### src/rtl/nn_pins_pkg.sv
// Shared constants for the neuron-network core pin interface: target ids,
// uio bit positions and the host streamer FSM states.
package nn_pins_pkg;

    localparam logic [2:0] TGT_W          = 3'd0;
    localparam logic [2:0] TGT_BETA_SHIFT = 3'd1;
    localparam logic [2:0] TGT_MINUS_TETA = 3'd2;
    localparam logic [2:0] TGT_BN_FACTOR  = 3'd3;
    localparam logic [2:0] TGT_BN_ADDEND  = 3'd4;
    localparam logic [2:0] TGT_INPUTS     = 3'd5;

    localparam int UIO_PARAM_LSB      = 0;
    localparam int UIO_W_CE           = 2;
    localparam int UIO_BETA_SHIFT_CE  = 3;
    localparam int UIO_MINUS_TETA_CE  = 4;
    localparam int UIO_BN_FACTOR_CE   = 5;
    localparam int UIO_BN_ADDEND_CE   = 6;
    localparam int UIO_INPUTS_CE      = 7;

    typedef enum logic [2:0] {
        ST_IDLE,
        ST_LEN_LO,
        ST_LEN_HI,
        ST_PAYLOAD,
        ST_DISCARD
    } state_e;

endpackage

### src/rtl/nn_dibit_serializer.sv
// Splits a loaded byte into PARAM_BITS-wide symbols, LSB symbol first, one per
// cycle onto a registered output with a matching strobe; hold freezes it all.
module nn_dibit_serializer
    import nn_pins_pkg::*;
#(
    parameter int PARAM_BITS = 2
) (
    input  logic                  clk,
    input  logic                  reset,
    input  logic                  load_i,
    input  logic [7:0]            data_i,
    input  logic                  hold_i,
    output logic [PARAM_BITS-1:0] dibit_o,
    output logic                  strobe_o,
    output logic                  empty_o,
    output logic                  last_o
);

    localparam int NDIB = 8 / PARAM_BITS;
    localparam int CW   = $clog2(NDIB);

    logic [7:0]            sh_q, sh_d;
    logic [CW-1:0]         rem_q, rem_d;
    logic [PARAM_BITS-1:0] dib_q, dib_d;
    logic                  stb_q, stb_d;

    // rem_q counts symbols still waiting in sh_q, not the one on the pins
    always_comb begin
        sh_d  = sh_q;
        rem_d = rem_q;
        dib_d = dib_q;
        stb_d = 1'b0;
        if (!hold_i) begin
            if (load_i) begin
                dib_d = data_i[PARAM_BITS-1:0];
                sh_d  = data_i >> PARAM_BITS;
                rem_d = CW'(NDIB - 1);
                stb_d = 1'b1;
            end else if (rem_q != '0) begin
                dib_d = sh_q[PARAM_BITS-1:0];
                sh_d  = sh_q >> PARAM_BITS;
                rem_d = rem_q - CW'(1);
                stb_d = 1'b1;
            end
        end
    end

    always_ff @(posedge clk) begin
        if (reset) begin
            sh_q  <= '0;
            rem_q <= '0;
            dib_q <= '0;
            stb_q <= 1'b0;
        end else begin
            sh_q  <= sh_d;
            rem_q <= rem_d;
            dib_q <= dib_d;
            stb_q <= stb_d;
        end
    end

    assign dibit_o  = dib_q;
    assign strobe_o = stb_q;
    assign empty_o  = (rem_q == '0);
    assign last_o   = (rem_q == '0) && stb_q;

endmodule

### src/rtl/nn_param_streamer.sv
// Host-side framer: decodes header/length from a byte stream and serialises the
// payload onto the core's ui/uio pins with the matching FIFO clock enable.
module nn_param_streamer
    import nn_pins_pkg::*;
#(
    parameter int PARAM_BITS = 2,
    parameter int LEN_BITS   = 16
) (
    input  logic       clk,
    input  logic       reset,
    input  logic [7:0] s_data,
    input  logic       s_valid,
    output logic       s_ready,
    input  logic       hold,
    output logic [7:0] pin_ui,
    output logic [7:0] pin_uio,
    output logic       busy,
    output logic       frame_done,
    output logic       bad_target
);

    localparam logic [LEN_BITS-1:0] CNT_ONE = LEN_BITS'(1);

    state_e                state_q, state_d;
    logic [2:0]            tgt_q, tgt_d;
    logic                  discard_q, discard_d;
    logic [LEN_BITS-1:0]   cnt_q, cnt_d;
    logic [7:0]            ui_q, ui_d;
    logic                  ui_stb_q, ui_stb_d;
    logic                  done_q, done_d;
    logic                  bad_q, bad_d;

    logic                  ser_load;
    logic [PARAM_BITS-1:0] ser_dibit;
    logic                  ser_strobe, ser_empty, ser_last;
    logic                  accept, is_inputs;
    logic [5:0]            ce_vec;

    nn_dibit_serializer #(.PARAM_BITS(PARAM_BITS)) u_ser (
        .clk     (clk),
        .reset   (reset),
        .load_i  (ser_load),
        .data_i  (s_data),
        .hold_i  (hold),
        .dibit_o (ser_dibit),
        .strobe_o(ser_strobe),
        .empty_o (ser_empty),
        .last_o  (ser_last)
    );

    assign is_inputs = (tgt_q == TGT_INPUTS);
    assign accept    = s_valid && s_ready;

    // Payload bytes stop being accepted once the count hits zero, so the next
    // header waits for IDLE even while the last byte is still on the pins.
    always_comb begin
        s_ready = 1'b0;
        case (state_q)
            ST_IDLE, ST_LEN_LO, ST_LEN_HI, ST_DISCARD: s_ready = 1'b1;
            ST_PAYLOAD: s_ready = !hold && (cnt_q != '0) && (is_inputs || ser_empty);
            default:    s_ready = 1'b0;
        endcase
        if (reset) s_ready = 1'b0;
    end

    always_comb begin
        state_d   = state_q;
        tgt_d     = tgt_q;
        discard_d = discard_q;
        cnt_d     = cnt_q;
        ui_d      = ui_q;
        ui_stb_d  = 1'b0;
        done_d    = 1'b0;
        bad_d     = 1'b0;
        ser_load  = 1'b0;
        case (state_q)
            ST_IDLE: begin
                if (accept) begin
                    tgt_d     = s_data[7:5];
                    discard_d = (s_data[7:5] > TGT_INPUTS);
                    bad_d     = discard_d;
                    state_d   = ST_LEN_LO;
                end
            end
            ST_LEN_LO: begin
                if (accept) begin
                    cnt_d   = LEN_BITS'(s_data);
                    state_d = ST_LEN_HI;
                end
            end
            ST_LEN_HI: begin
                if (accept) begin
                    cnt_d = LEN_BITS'({s_data, cnt_q[7:0]});
                    if (cnt_d == '0) begin
                        done_d  = !discard_q;
                        state_d = ST_IDLE;
                    end else begin
                        state_d = discard_q ? ST_DISCARD : ST_PAYLOAD;
                    end
                end
            end
            ST_PAYLOAD: begin
                if (accept) begin
                    cnt_d = cnt_q - CNT_ONE;
                    if (is_inputs) begin
                        ui_d     = s_data;
                        ui_stb_d = 1'b1;
                    end else begin
                        ser_load = 1'b1;
                    end
                end
                // Final strobe is on the pins now; done lands with IDLE next cycle
                if (cnt_q == '0 && (is_inputs ? ui_stb_q : ser_last)) begin
                    done_d  = 1'b1;
                    state_d = ST_IDLE;
                end
            end
            ST_DISCARD: begin
                if (accept) begin
                    cnt_d = cnt_q - CNT_ONE;
                    if (cnt_q == CNT_ONE) state_d = ST_IDLE;
                end
            end
            default: state_d = ST_IDLE;
        endcase
    end

    always_ff @(posedge clk) begin
        if (reset) begin
            state_q   <= ST_IDLE;
            tgt_q     <= '0;
            discard_q <= 1'b0;
            cnt_q     <= '0;
            ui_q      <= '0;
            ui_stb_q  <= 1'b0;
            done_q    <= 1'b0;
            bad_q     <= 1'b0;
        end else begin
            state_q   <= state_d;
            tgt_q     <= tgt_d;
            discard_q <= discard_d;
            cnt_q     <= cnt_d;
            ui_q      <= ui_d;
            ui_stb_q  <= ui_stb_d;
            done_q    <= done_d;
            bad_q     <= bad_d;
        end
    end

    always_comb begin
        ce_vec = '0;
        if (ser_strobe && tgt_q < TGT_INPUTS) ce_vec = 6'd1 << tgt_q;
        ce_vec[UIO_INPUTS_CE-UIO_W_CE] = ui_stb_q;
        pin_uio = '0;
        pin_uio[UIO_PARAM_LSB +: PARAM_BITS] = ser_dibit;
        pin_uio[UIO_INPUTS_CE:UIO_W_CE] = ce_vec;
    end

    assign pin_ui     = ui_q;
    assign busy       = (state_q != ST_IDLE) && !reset;
    assign frame_done = done_q;
    assign bad_target = bad_q;

endmodule

### config.mk
export PLATFORM = asap7
export DESIGN_NAME = nn_param_streamer
export DESIGN_NICKNAME = d
export VERILOG_FILES = /design/src/rtl/nn_pins_pkg.sv /design/src/rtl/nn_dibit_serializer.sv /design/src/rtl/nn_param_streamer.sv
export SDC_FILE = /design/constraint.sdc
export NUM_CORES = 1
export LEC_CHECK = 0
export BUFFER_PORTS_ARGS = -buffer_cell BUFx2_ASAP7_75t_R
export CAP_MARGIN = 40
export CORE_MARGIN = 1.5
export CORE_UTILIZATION = 55
export CORNER = TC
export DETAILED_ROUTE_END_ITERATION = 8
export GPL_TIMING_DRIVEN = 1
export PLACE_DENSITY = 0.79
export SYNTH_ARGS = -nofsm -noshare
export SYNTH_HDL_FRONTEND = slang
export SYNTH_HIERARCHICAL = 1
export SYNTH_MINIMUM_KEEP_SIZE = 0
export SYNTH_SLANG_ARGS = --single-unit
### constraint.sdc
# times in ps, capacitances in fF
create_clock -name clk -period 1070 [get_ports clk]
set_clock_uncertainty 5 [all_clocks]
set_input_delay 267.5 -clock clk [delete_from_list [all_inputs] [get_ports clk]]
set_output_delay 267.5 -clock clk [all_outputs]
set_load 5 [all_outputs]
# Word level (Yosys, flattened, before mapping)
# Index checks and enable logic that the tools add are counted.
[totals] ramBits=0 wordCells=101 latch_bits=0 memories=0 reg_bits=47 output_inout_bits=20 inputBits=12 mem_bits_ro=0
[op_classes] mux=33 mul=0 order_cmp=2 eq_ne=13 add_sub_neg=2 shifts=1 n_reduce_logical=32 div_mod_pow=0 bitwise_logic=5
[ops] op="16-bit two-way mux" n=3
[ops] op="16-bit case mux with 3 select lines" n=1
[ops] op="16-bit zero test" n=2
[ops] op="3-bit two-way mux" n=8
[ops] op="16-bit by 1-bit == test with 1-bit output (second input constant)" n=1
[ops] op="8-bit two-way mux" n=2
[ops] op="16-bit nonzero test" n=1
[ops] op="16-bit by 1-bit subtractor with 16-bit output (second input constant)" n=1
[ops] op="3-bit case mux with 5 select lines" n=1
[ops] op="2-bit inequality test (second input constant)" n=6
[ops] op="1-bit two-way mux" n=11
[ops] op="2-bit two-way mux" n=4
[ops] op="4-bit AND reduction" n=2
[ops] op="1-bit logical AND" n=7
[ops] op="3-bit by 2-bit == test with 1-bit output (second input constant)" n=2
[ops] op="3-bit == test (second input constant)" n=2
[ops] op="6-bit AND reduction" n=1
[ops] op="2-bit nonzero test" n=3
[ops] op="3-bit nonzero test" n=2
[ops] op="3-bit OR reduction" n=2
[ops] op="5-bit two-way mux" n=1
[ops] op="1-bit NOT" n=5
[ops] op="1-bit by 3-bit << shifter with 5-bit output (first input constant)" n=1
[ops] op="1-bit case mux with 2 select lines" n=2
[ops] op="13 further kinds" n=17

# Longest topological paths before layout
# Gate-level depths: netlist (run 1).
[logic_depth] ltp_word=10 mapped_depth=12 ltp_nobuf=10

# Cells and area by module
# Netlist (run 1), hierarchy kept.
[modules_own_cells] module="nn_param_streamer" cells_each=247 area_each_um2=30.079 n_inst=1 seq_area_each_um2=9.914
[modules_own_cells] module="nn_dibit_serializer" cells_each=58 area_each_um2=7.742 n_inst=1 seq_area_each_um2=3.208

# Least setup slack after synthesis (run 1)
# Ideal clock, no wire load.
[synth_timing] path_type="input -> output" from="in hold" to="out s_ready" required_time_ps=797.5 setup_slack_ps=445.9 n_path_buf=0 t_arrival_ps=351.6 path_stages=3 cell_sequence="OR3x1 -> OA31x2 -> NOR2x1"
[synth_via] elab_chain_cells=5
[synth_rtl] item="start, declared" line_no="nn_param_streamer.sv:14" text="input logic hold,"
[synth_rtl] item="1-bit zero test" line_no="nn_param_streamer.sv:60" text="ST_PAYLOAD: s_ready = !hold && (cnt_q != '0) && (is_inputs || ser_empty);"
[synth_rtl] item="1-bit logical AND (2 in a row)" line_no="nn_param_streamer.sv:60"
[synth_rtl] item="1-bit case mux with 2 select lines" line_no="nn_param_streamer.sv:58" text="case (state_q)"
[synth_rtl] item="1-bit two-way mux" line_no="nn_param_streamer.sv:63" text="if (reset) s_ready = 1'b0;"
[synth_rtl] item="end, declared" line_no="nn_param_streamer.sv:13" text="output logic s_ready,"
# No other way between the ends.

# Final worst setup path (run 1)
# Ends and elaborated chain as after synthesis.

==> summary.md, run 1 <==
| Metric | Value |
|---|---|
| Status | finished clean |
| FF-to-FF setup slack | 597 ps |
| Top cells by area, synth | DFFHQNx1, AO21x1, OA211x2 |
| Die footprint | roughly 130 um2 |
| Register area share after synthesis | 0.347 |
| Fin area | ~40 um2 |
| Ant diodes | 0 |
| Routed wl M4 | slightly below 60 um |
| Slew headroom | 0.509 |
| Num CTS Buffers | 5 |
| GR Overflow Total | 0 |
| Reg2reg path depth | 8 |
| WP depth | 5 |
| Worst-Margin Slew | 157 ps |
| Fmax | 1500 MHz |
| Minimum clock period | 665 ps |
| Yosys warns | 33 |
| Crit Path Class | in2out |
| Area Overhead vs Synth | 8.21% |
| TritonRoute pass-1 iters | 4 |
| Largest delay share family, worst path | buffers and inverters |
| Worst setup EP type | output pin |
| CTS tree | done |
| CTS resizes | 0 |
| Setup violators final | 0 |
| DR iter-0 viols | 102 |
| Die Wd | 11.3 um |
| Share of layout cells above drive strength 1 | 0.277 |
| Clock root cell | BUFx2 |
| Final worst slack | about 400 ps |
| Drt drc | 0 |
| Leak | 36.8 nW |
| Max Slew Vio Count | 0 |
| Post-synth net total | 317 |
| Critical Path RT | about 800 ps |
| Final Cycle Share | 0.621 |
| WP buf/inv | 2 |
| Total GRT Usage | 0.0715 |
| Worst hold path depth | 1 |
| Slowest CP cell | OR3x1 |
| Worst-path clk slew | roughly 44 ps |
| Syn avg cell area | between 0.1 and 0.15 um2 |
| Core Rows | 30 |
| Setup slack at placement | 354 ps |
| Vias in the first global route | 2493 |
| # port buffers | 31 |
| DR WL M3 | around 360 um |
| CTS Sinks | 45 |
| Largest net degree at the start of global routing | 27 |
| # H-tree levels | 2 |
| GR Layer Usage M3 | 0.141 |
| Core area | 66.9 um2 |
| First-pass GRT wire length | 1170 um |
| Dpl hpwl | 534 um |
| Yosys reg bits | 45 |
| RSZ-0062 raised after global routing | no |
| RePlAce Congestion | 0.531 |
| Clock latency on the worst-skew pair | 59 ps |
| # hold bufs at CTS | 0 |
| Most Crowded Layer GR | M2 |
| Most common cell after layout, fill and taps aside | DFFHQNx1 |
| Most frequent cells in the layout | DFFHQNx1, INVx1, BUFx2 |
| Crit path DAT | 392 ps |
| Syn Inst Count | 305 |
| Yosys top cell by area | DFFHQNx1 |
| Post-CTS Setup Inserts | 0 |
| Crit Path Max Fanout | 5 |
| Total power | 112 uW |
| Crit path cell chain | BUFx2 > OR3x1 > OA31x2 > NOR2x1 > BUFx2 |
| Via count | 2847 |
| Final WL | 742 um |
| Final hold vios | 0 |
| Number of nets in the layout | 339 |
| Synthesized area | ~38 um2 |
| M2 Usage GRT | 0.167 |
| Distinct cell type count after synthesis | 37 |
| Fin Setup TNS | 0 ps |
| Wire per inst | 1.91 um |
| Initial Util | 0.565 |
| Max cap viols | 0 |
| Worst vdd ir | ~0.76 mV |
| Crit path top cell by count | BUFx2 |
| Wl on M2 | ~310 um |
| DR vias/cell | 7.34 |
| M4 usage | 0.0199 |
| HP Class | reg2reg |
| Critical Path Max Stage Delay | 33 ps |
| Antenna viol nets, final | 0 |
| Area share of the leading cell type in the synthesized netlist | 0.347 |
| # fillers | 374 |
| Placed Area | roughly 40 um2 |
| Max clock buf depth | 2 |
| I/O pins | 32 |
| PD cells | ~2700 mW/mm2 |
| Die Y-Extent | 11.3 um |
| Critical Path Source Type | primary input |
## cells in the mapped netlist, drive strengths merged
| cell type | count |
|---|---|
| AOI21 | 5 |
| AO22 | 5 |
| OR5 | 1 |
| AND2 | 6 |
| OA33 | 1 |
| AO21 | 29 |
| BUF | 16 |
| AO221 | 5 |
| OR2 | 8 |
| INV | 45 |
| NAND2 | 16 |
| NOR3 | 1 |
| AND5 | 1 |
| AOI211 | 4 |
| AND4 | 13 |
| OA211 | 19 |
| MAJ | 1 |
| OR4 | 2 |
| NOR2 | 20 |
| OAI21 | 4 |
| XNOR2 | 6 |
| OR3 | 12 |
| OA31 | 3 |
| DFFHQN | 45 |
| OA21 | 5 |
| AND3 | 20 |
| AO32 | 12 |
## path summary, 6_finish.rpt
path | to | from
max | s_ready | hold
min | cnt_q[7] | cnt_q[7]
min reg2reg | cnt_q[7] | cnt_q[7]
max reg2reg | u_ser/sh_q[2] | cnt_q[2]
## logic make-up after synthesis
family | Yosys count | synth area share
AO/OA/AOI/OAI | 92 | 0.280
XOR/XNOR | 6 | 0.0254
adder cells (fa/ha/maj) | 1 | 0.00386
buffers and inverters | 61 | 0.0964
flip-flops | 45 | 0.347
AND/OR/NAND/NOR | 100 | 0.247
## through the flow
stage / utilization / hold WS, ps / instances
after detailed placement: 0.601 / 60.6 / 380
after floorplan: - / 56.6 / 305
after CTS: 0.612 / 60.0 / 388
after global placement: 0.601 / 60.1 / 380
after global routing: 0.612 / 64.0 / 388
final: 0.612 / 59.9 / 388
## where the power goes
group	switching [mW]	internal [mW]	leakage, nW
clock network	0.0180	0.00780	0.759
logic	0.0158	0.0148	26.1
registers	0.00261	0.0524	9.93
## worst reg2reg max path, stage by stage, from the launching register on
cell      delay [ps]
DFFHQNx1          76
AND4x1            69
AND4x1            54
OA31x2            40
NOR2x1            15
AND3x1            54
INVx1             26
AO21x1            72
OA211x2           52
## sequential cells by signal, summed over array words and instances, names as in the netlist
register        count
cnt_q              16
frame_done          1
discard_q           1
u_ser/strobe_o      1
u_ser/rem_q         2
tgt_q               3
u_ser/sh_q          6
state_q             3
u_ser/dibit_o       2
ui_stb_q            1
bad_target          1
pin_ui              8
## cell type report
type	count	area [um2]	area share
Clock inverter	2	0.219	0.00534
Tap cell	60	1.75	0.0428
Clock buffer	6	0.481	0.0118
Timing Repair Buffer	31	2.26	0.0552
Multi-Input combinational cell	199	21.1	0.514
Sequential cell	45	13.1	0.321
Inverter	45	2.04	0.0499
## layer usage
layer  part of all wire  vias up
M1                    -     1127
M2                 0.41     1536
M3                 0.48      165
M4                0.080       19
M5                0.022        0
M6                    0        0
M7                    0        -
Power figures use the tool's default switching activity.
==> inputs of run 2 (changes only) <==
--- a/config.mk
+++ b/config.mk
@@ -5,6 +5,7 @@
 export SDC_FILE = /design/constraint.sdc
 export NUM_CORES = 1
 export LEC_CHECK = 0
+export ABC_AREA = 1
 export BUFFER_PORTS_ARGS = -buffer_cell BUFx2_ASAP7_75t_R
 export CAP_MARGIN = 40
 export CORE_MARGIN = 1.5
@@ -12,7 +13,7 @@
 export CORNER = TC
 export DETAILED_ROUTE_END_ITERATION = 8
 export GPL_TIMING_DRIVEN = 1
-export PLACE_DENSITY = 0.79
+export PLACE_DENSITY = 0.78
 export SYNTH_ARGS = -nofsm -noshare
 export SYNTH_HDL_FRONTEND = slang
 export SYNTH_HIERARCHICAL = 1
==> constraint.sdc (replaced) <==
# times in ps, capacitances in fF
create_clock -name clk -period 638 [get_ports clk]
set_clock_uncertainty 5 [all_clocks]
set_input_delay 159.5 -clock clk [delete_from_list [all_inputs] [get_ports clk]]
set_output_delay 159.5 -clock clk [all_outputs]
set_load 5 [all_outputs]
==> run 2 against run 1 <==
Clock power grew 74%. Register-to-register slack lost 440 ps. Clock-buffer cell count is the same. Critical path depth grew 4. Utilization shrank 0.96 points. Hold slack lost 2.4 ps. Global-route usage shrank 0.21 points. Cell area grew 20%. Synthesized cell count grew 21%. Sequential cell count is the same. Non-clock buffer count grew 3.
==> summary.md, run 2 <==
| Metric | Value |
|---|---|
| RSZ-0062 raised after global routing | no |
| RePlAce Congestion | 0.551 (+3.7%) |
| Setup violators final | 0 (unchanged) |
| DR iter-0 viols | 87 (-15%) |
| Yosys warns | 33 (unchanged) |
| Fmax | 2060 MHz |
| PD cells | 4080 mW/mm2 (+50%) |
| Core Rows | 33 (+10%) |
| Worst vdd ir | 1.04 mV (+37%) |
| Critical Path Source Type | flip-flop |
| Post-synth net total | 381 (+20%) |
| Final Cycle Share | 0.760 |
| Hold_ws | 57.5 ps (-2.35 ps) |
| Crit Path Class | reg2reg |
| Syn Inst Count | 369 (+21%) |
| Vias in the first global route | 2907 (+17%) |
| Psw | 70.3 uW (+93%) |
| Top cells by area, synth | DFFHQNx1, AOI21x1, OAI21x1 |
| Max clock buf depth | 2 (unchanged) |
| Final hold vios | 0 (unchanged) |
| Worst setup EP type | flip-flop |
| Largest delay share family, worst path | simple AND/OR/NAND/NOR gates |
| Setup slack at placement | 131 ps (-223 ps) |
| GR Overflow Total | 0 (unchanged) |
| Clock power frac | 0.224 (-0.008) |
| # port buffers | 31 (unchanged) |
| Area Overhead vs Synth | 6.57% |
| Register area share after synthesis | 0.286 (-0.0612) |
| Total GRT Usage | 0.0694 (-0.00210) |
| Top-count cell post-synth | INVx1 |
| Crit Path Max Fanout | 15 (+10) |
| Fin Setup TNS | 0 ps (unchanged) |
| Die Y-Extent | 12.1 um (+7.5%) |
| Internal cell power | 130 uW (+73%) |
| Main synth FF type | DFFHQNx1 |
| Crit path top cell by count | INVx1 |
| Most frequent cells in the layout | INVx1, DFFHQNx1, AOI21x1 |
| Largest net degree at the start of global routing | 20 (-26%) |
| Minimum clock period | 485 ps |
| Antenna viol nets, final | 0 (unchanged) |
| DR vias/cell | 6.71 (-8.6%) |
| # H-tree levels | 2 (unchanged) |
| TritonRoute pass-1 iters | 3 (-1) |
| Top reg by flops | cnt_q |
| Share of layout cells above drive strength 1 | 0.257 (-0.0204) |
| Slew headroom | 0.572 (+0.0633) |
| Critical Path Max Stage Delay | 82 ps (+50 ps) |
| I/O pins | 32 (unchanged) |
| Slowest CP cell | INVx1 |
| Core area | 81.3 um2 (+22%) |
| Crit path DAT | 528 ps (+136 ps) |
| Syn avg cell area | 0.124 um2 (+0.37%) |
| CTS resizes | 0 (unchanged) |
| Total power | 200 uW (+79%) |
| Num CTS Buffers | 5 (unchanged) |
| Commonest cells in the synthesized netlist | INVx1, DFFHQNx1, AOI21x1, NAND2x1, OAI21x1 |
| Dpl hpwl | 618 um (+16%) |
| Wire per inst | 1.76 um (-7.7%) |
| Wl on M2 | 301 um (-2.0%) |
| WP buf/inv | 4 (+2) |
| Max Slew Vio Count | 0 (unchanged) |
| Initial Util | 0.565 (about the same) |
| Crit path cell chain | INVx1 > NOR2x1 > NAND2x1 > INVx1 > NOR2x1 > BUFx3 > OAI21x1 > OR2x4 > INVx1 |
| Worst-path clk slew | 44 ps (about the same) |
| # hold bufs at CTS | 0 (unchanged) |
| Synthesized area | 45.9 um2 (+21%) |
| Final WL | 810 um (+9.2%) |
| Status | finished clean |
| Proportion of power drawn by flip-flops and latches | 0.453 (-0.041) |
| Ant diodes | 0 (unchanged) |
| Max reg flops | 16 (unchanged) |
| Worst-Margin Slew | 137 ps (-20.3 ps) |
| Combinational share of power | 0.323 (+0.048) |
| HP Class | reg2reg |
| Critical Path RT | 681 ps (-117 ps) |
| Area share of the leading cell type in the synthesized netlist | 0.286 (-0.0612) |
| Yosys reg bits | 45 (unchanged) |
| Clock root cell | BUFx2 |
| Yosys top cell by area | DFFHQNx1 |
| DR WL M3 | 415 um (+16%) |
| Die Wd | 12.1 um (+7.5%) |
| Number of nets in the layout | 404 (+19%) |
| Sw Share | 0.352 (+0.0244) |
| Max cap viols | 0 (unchanged) |
| Final worst slack | 153 ps (-252 ps) |
| DR top layer | M5 |
| CTS Sinks | 45 (unchanged) |
| Distinct cell type count after synthesis | 36 (-2.7%) |
| Drt drc | 0 (unchanged) |
| Clock latency on the worst-skew pair | 57 ps (about the same) |
| Post-CTS Setup Inserts | 0 (unchanged) |
| Leak | 43.2 nW (+17%) |
| Via count | 3080 (+8.2%) |
| Ys async rst share | 0 (unchanged) |
| Most common cell after layout, fill and taps aside | INVx1 |
| Routed wl M4 | 75 um (+27%) |
| CTS tree | done |
| First-pass GRT wire length | 1370 um (+17%) |
| Die footprint | 147 um2 (+16%) |
## run 2: stage by stage
step	area, um2	util	instances
2_1_floorplan	45.9	-	369
3_3_place_gp	48.2	0.593	451
3_5_place_dp	48.2	0.593	451
4_1_cts	48.9	0.602	459
5_1_grt	48.9	0.602	459
6_report	48.9	0.602	459
## run 2: layout make-up
class,instances,area (um2)
multi-input combinational,251,28.2
tap,66,1.92
fill,479,32.4
inverter,55,2.49
clock buffer,6,0.569
sequential,45,13.1
clock inverter,2,0.146
timing repair buffer,34,2.52
## run 2: worst min-delay path, cell delays in order, from the launching register on
cell and delay (ps):
DFFHQNx1 54, INVx1 11, OAI21x1 9, AOI21x1 9
## run 2: power by group through the flow
stage | sequential (mW) | clock [mW] | combinational, mW
floorplan | 0.0933 | 0 | 0.0599
global placement | 0.0943 | 0 | 0.0640
detailed placement | 0.0944 | 0 | 0.0644
CTS | 0.0905 | 0.0449 | 0.0646
global route | 0.0907 | 0.0478 | 0.0677
finish | 0.0905 | 0.0448 | 0.0646
## run 2: worst paths after layout
| kind | start | to | slack [ps] | cells after the start |
|---|---|---|---|---|
| max reg2reg | tgt_q[1] | u_ser/strobe_o | 153 | 9 |
| min reg2reg | pin_ui[3] | pin_ui[3] | 58 | 3 |
| max | tgt_q[1] | u_ser/strobe_o | 153 | 9 |
| min | pin_ui[3] | pin_ui[3] | 58 | 3 |
## run 2: kinds of logic (layout without fill, tap and decap cells)
group,after synthesis,after routing,share of synthesized area
and+or+nand+nor,133,133,0.304
AOI/OAI and AO/OA,108,108,0.275
buffers and inverters,73,97,0.101
DFF,45,45,0.286
xor gates and xnor gates,9,9,0.0314
adders and majority gates,1,1,0.00286
## run 2: routing by layer
metal	up-vias	GRT usage
M1	1244	-
M4	28	0.0281
M2	1641	0.149
M5	0	0.0140
M6	0	0
M7	-	0
M3	167	0.145
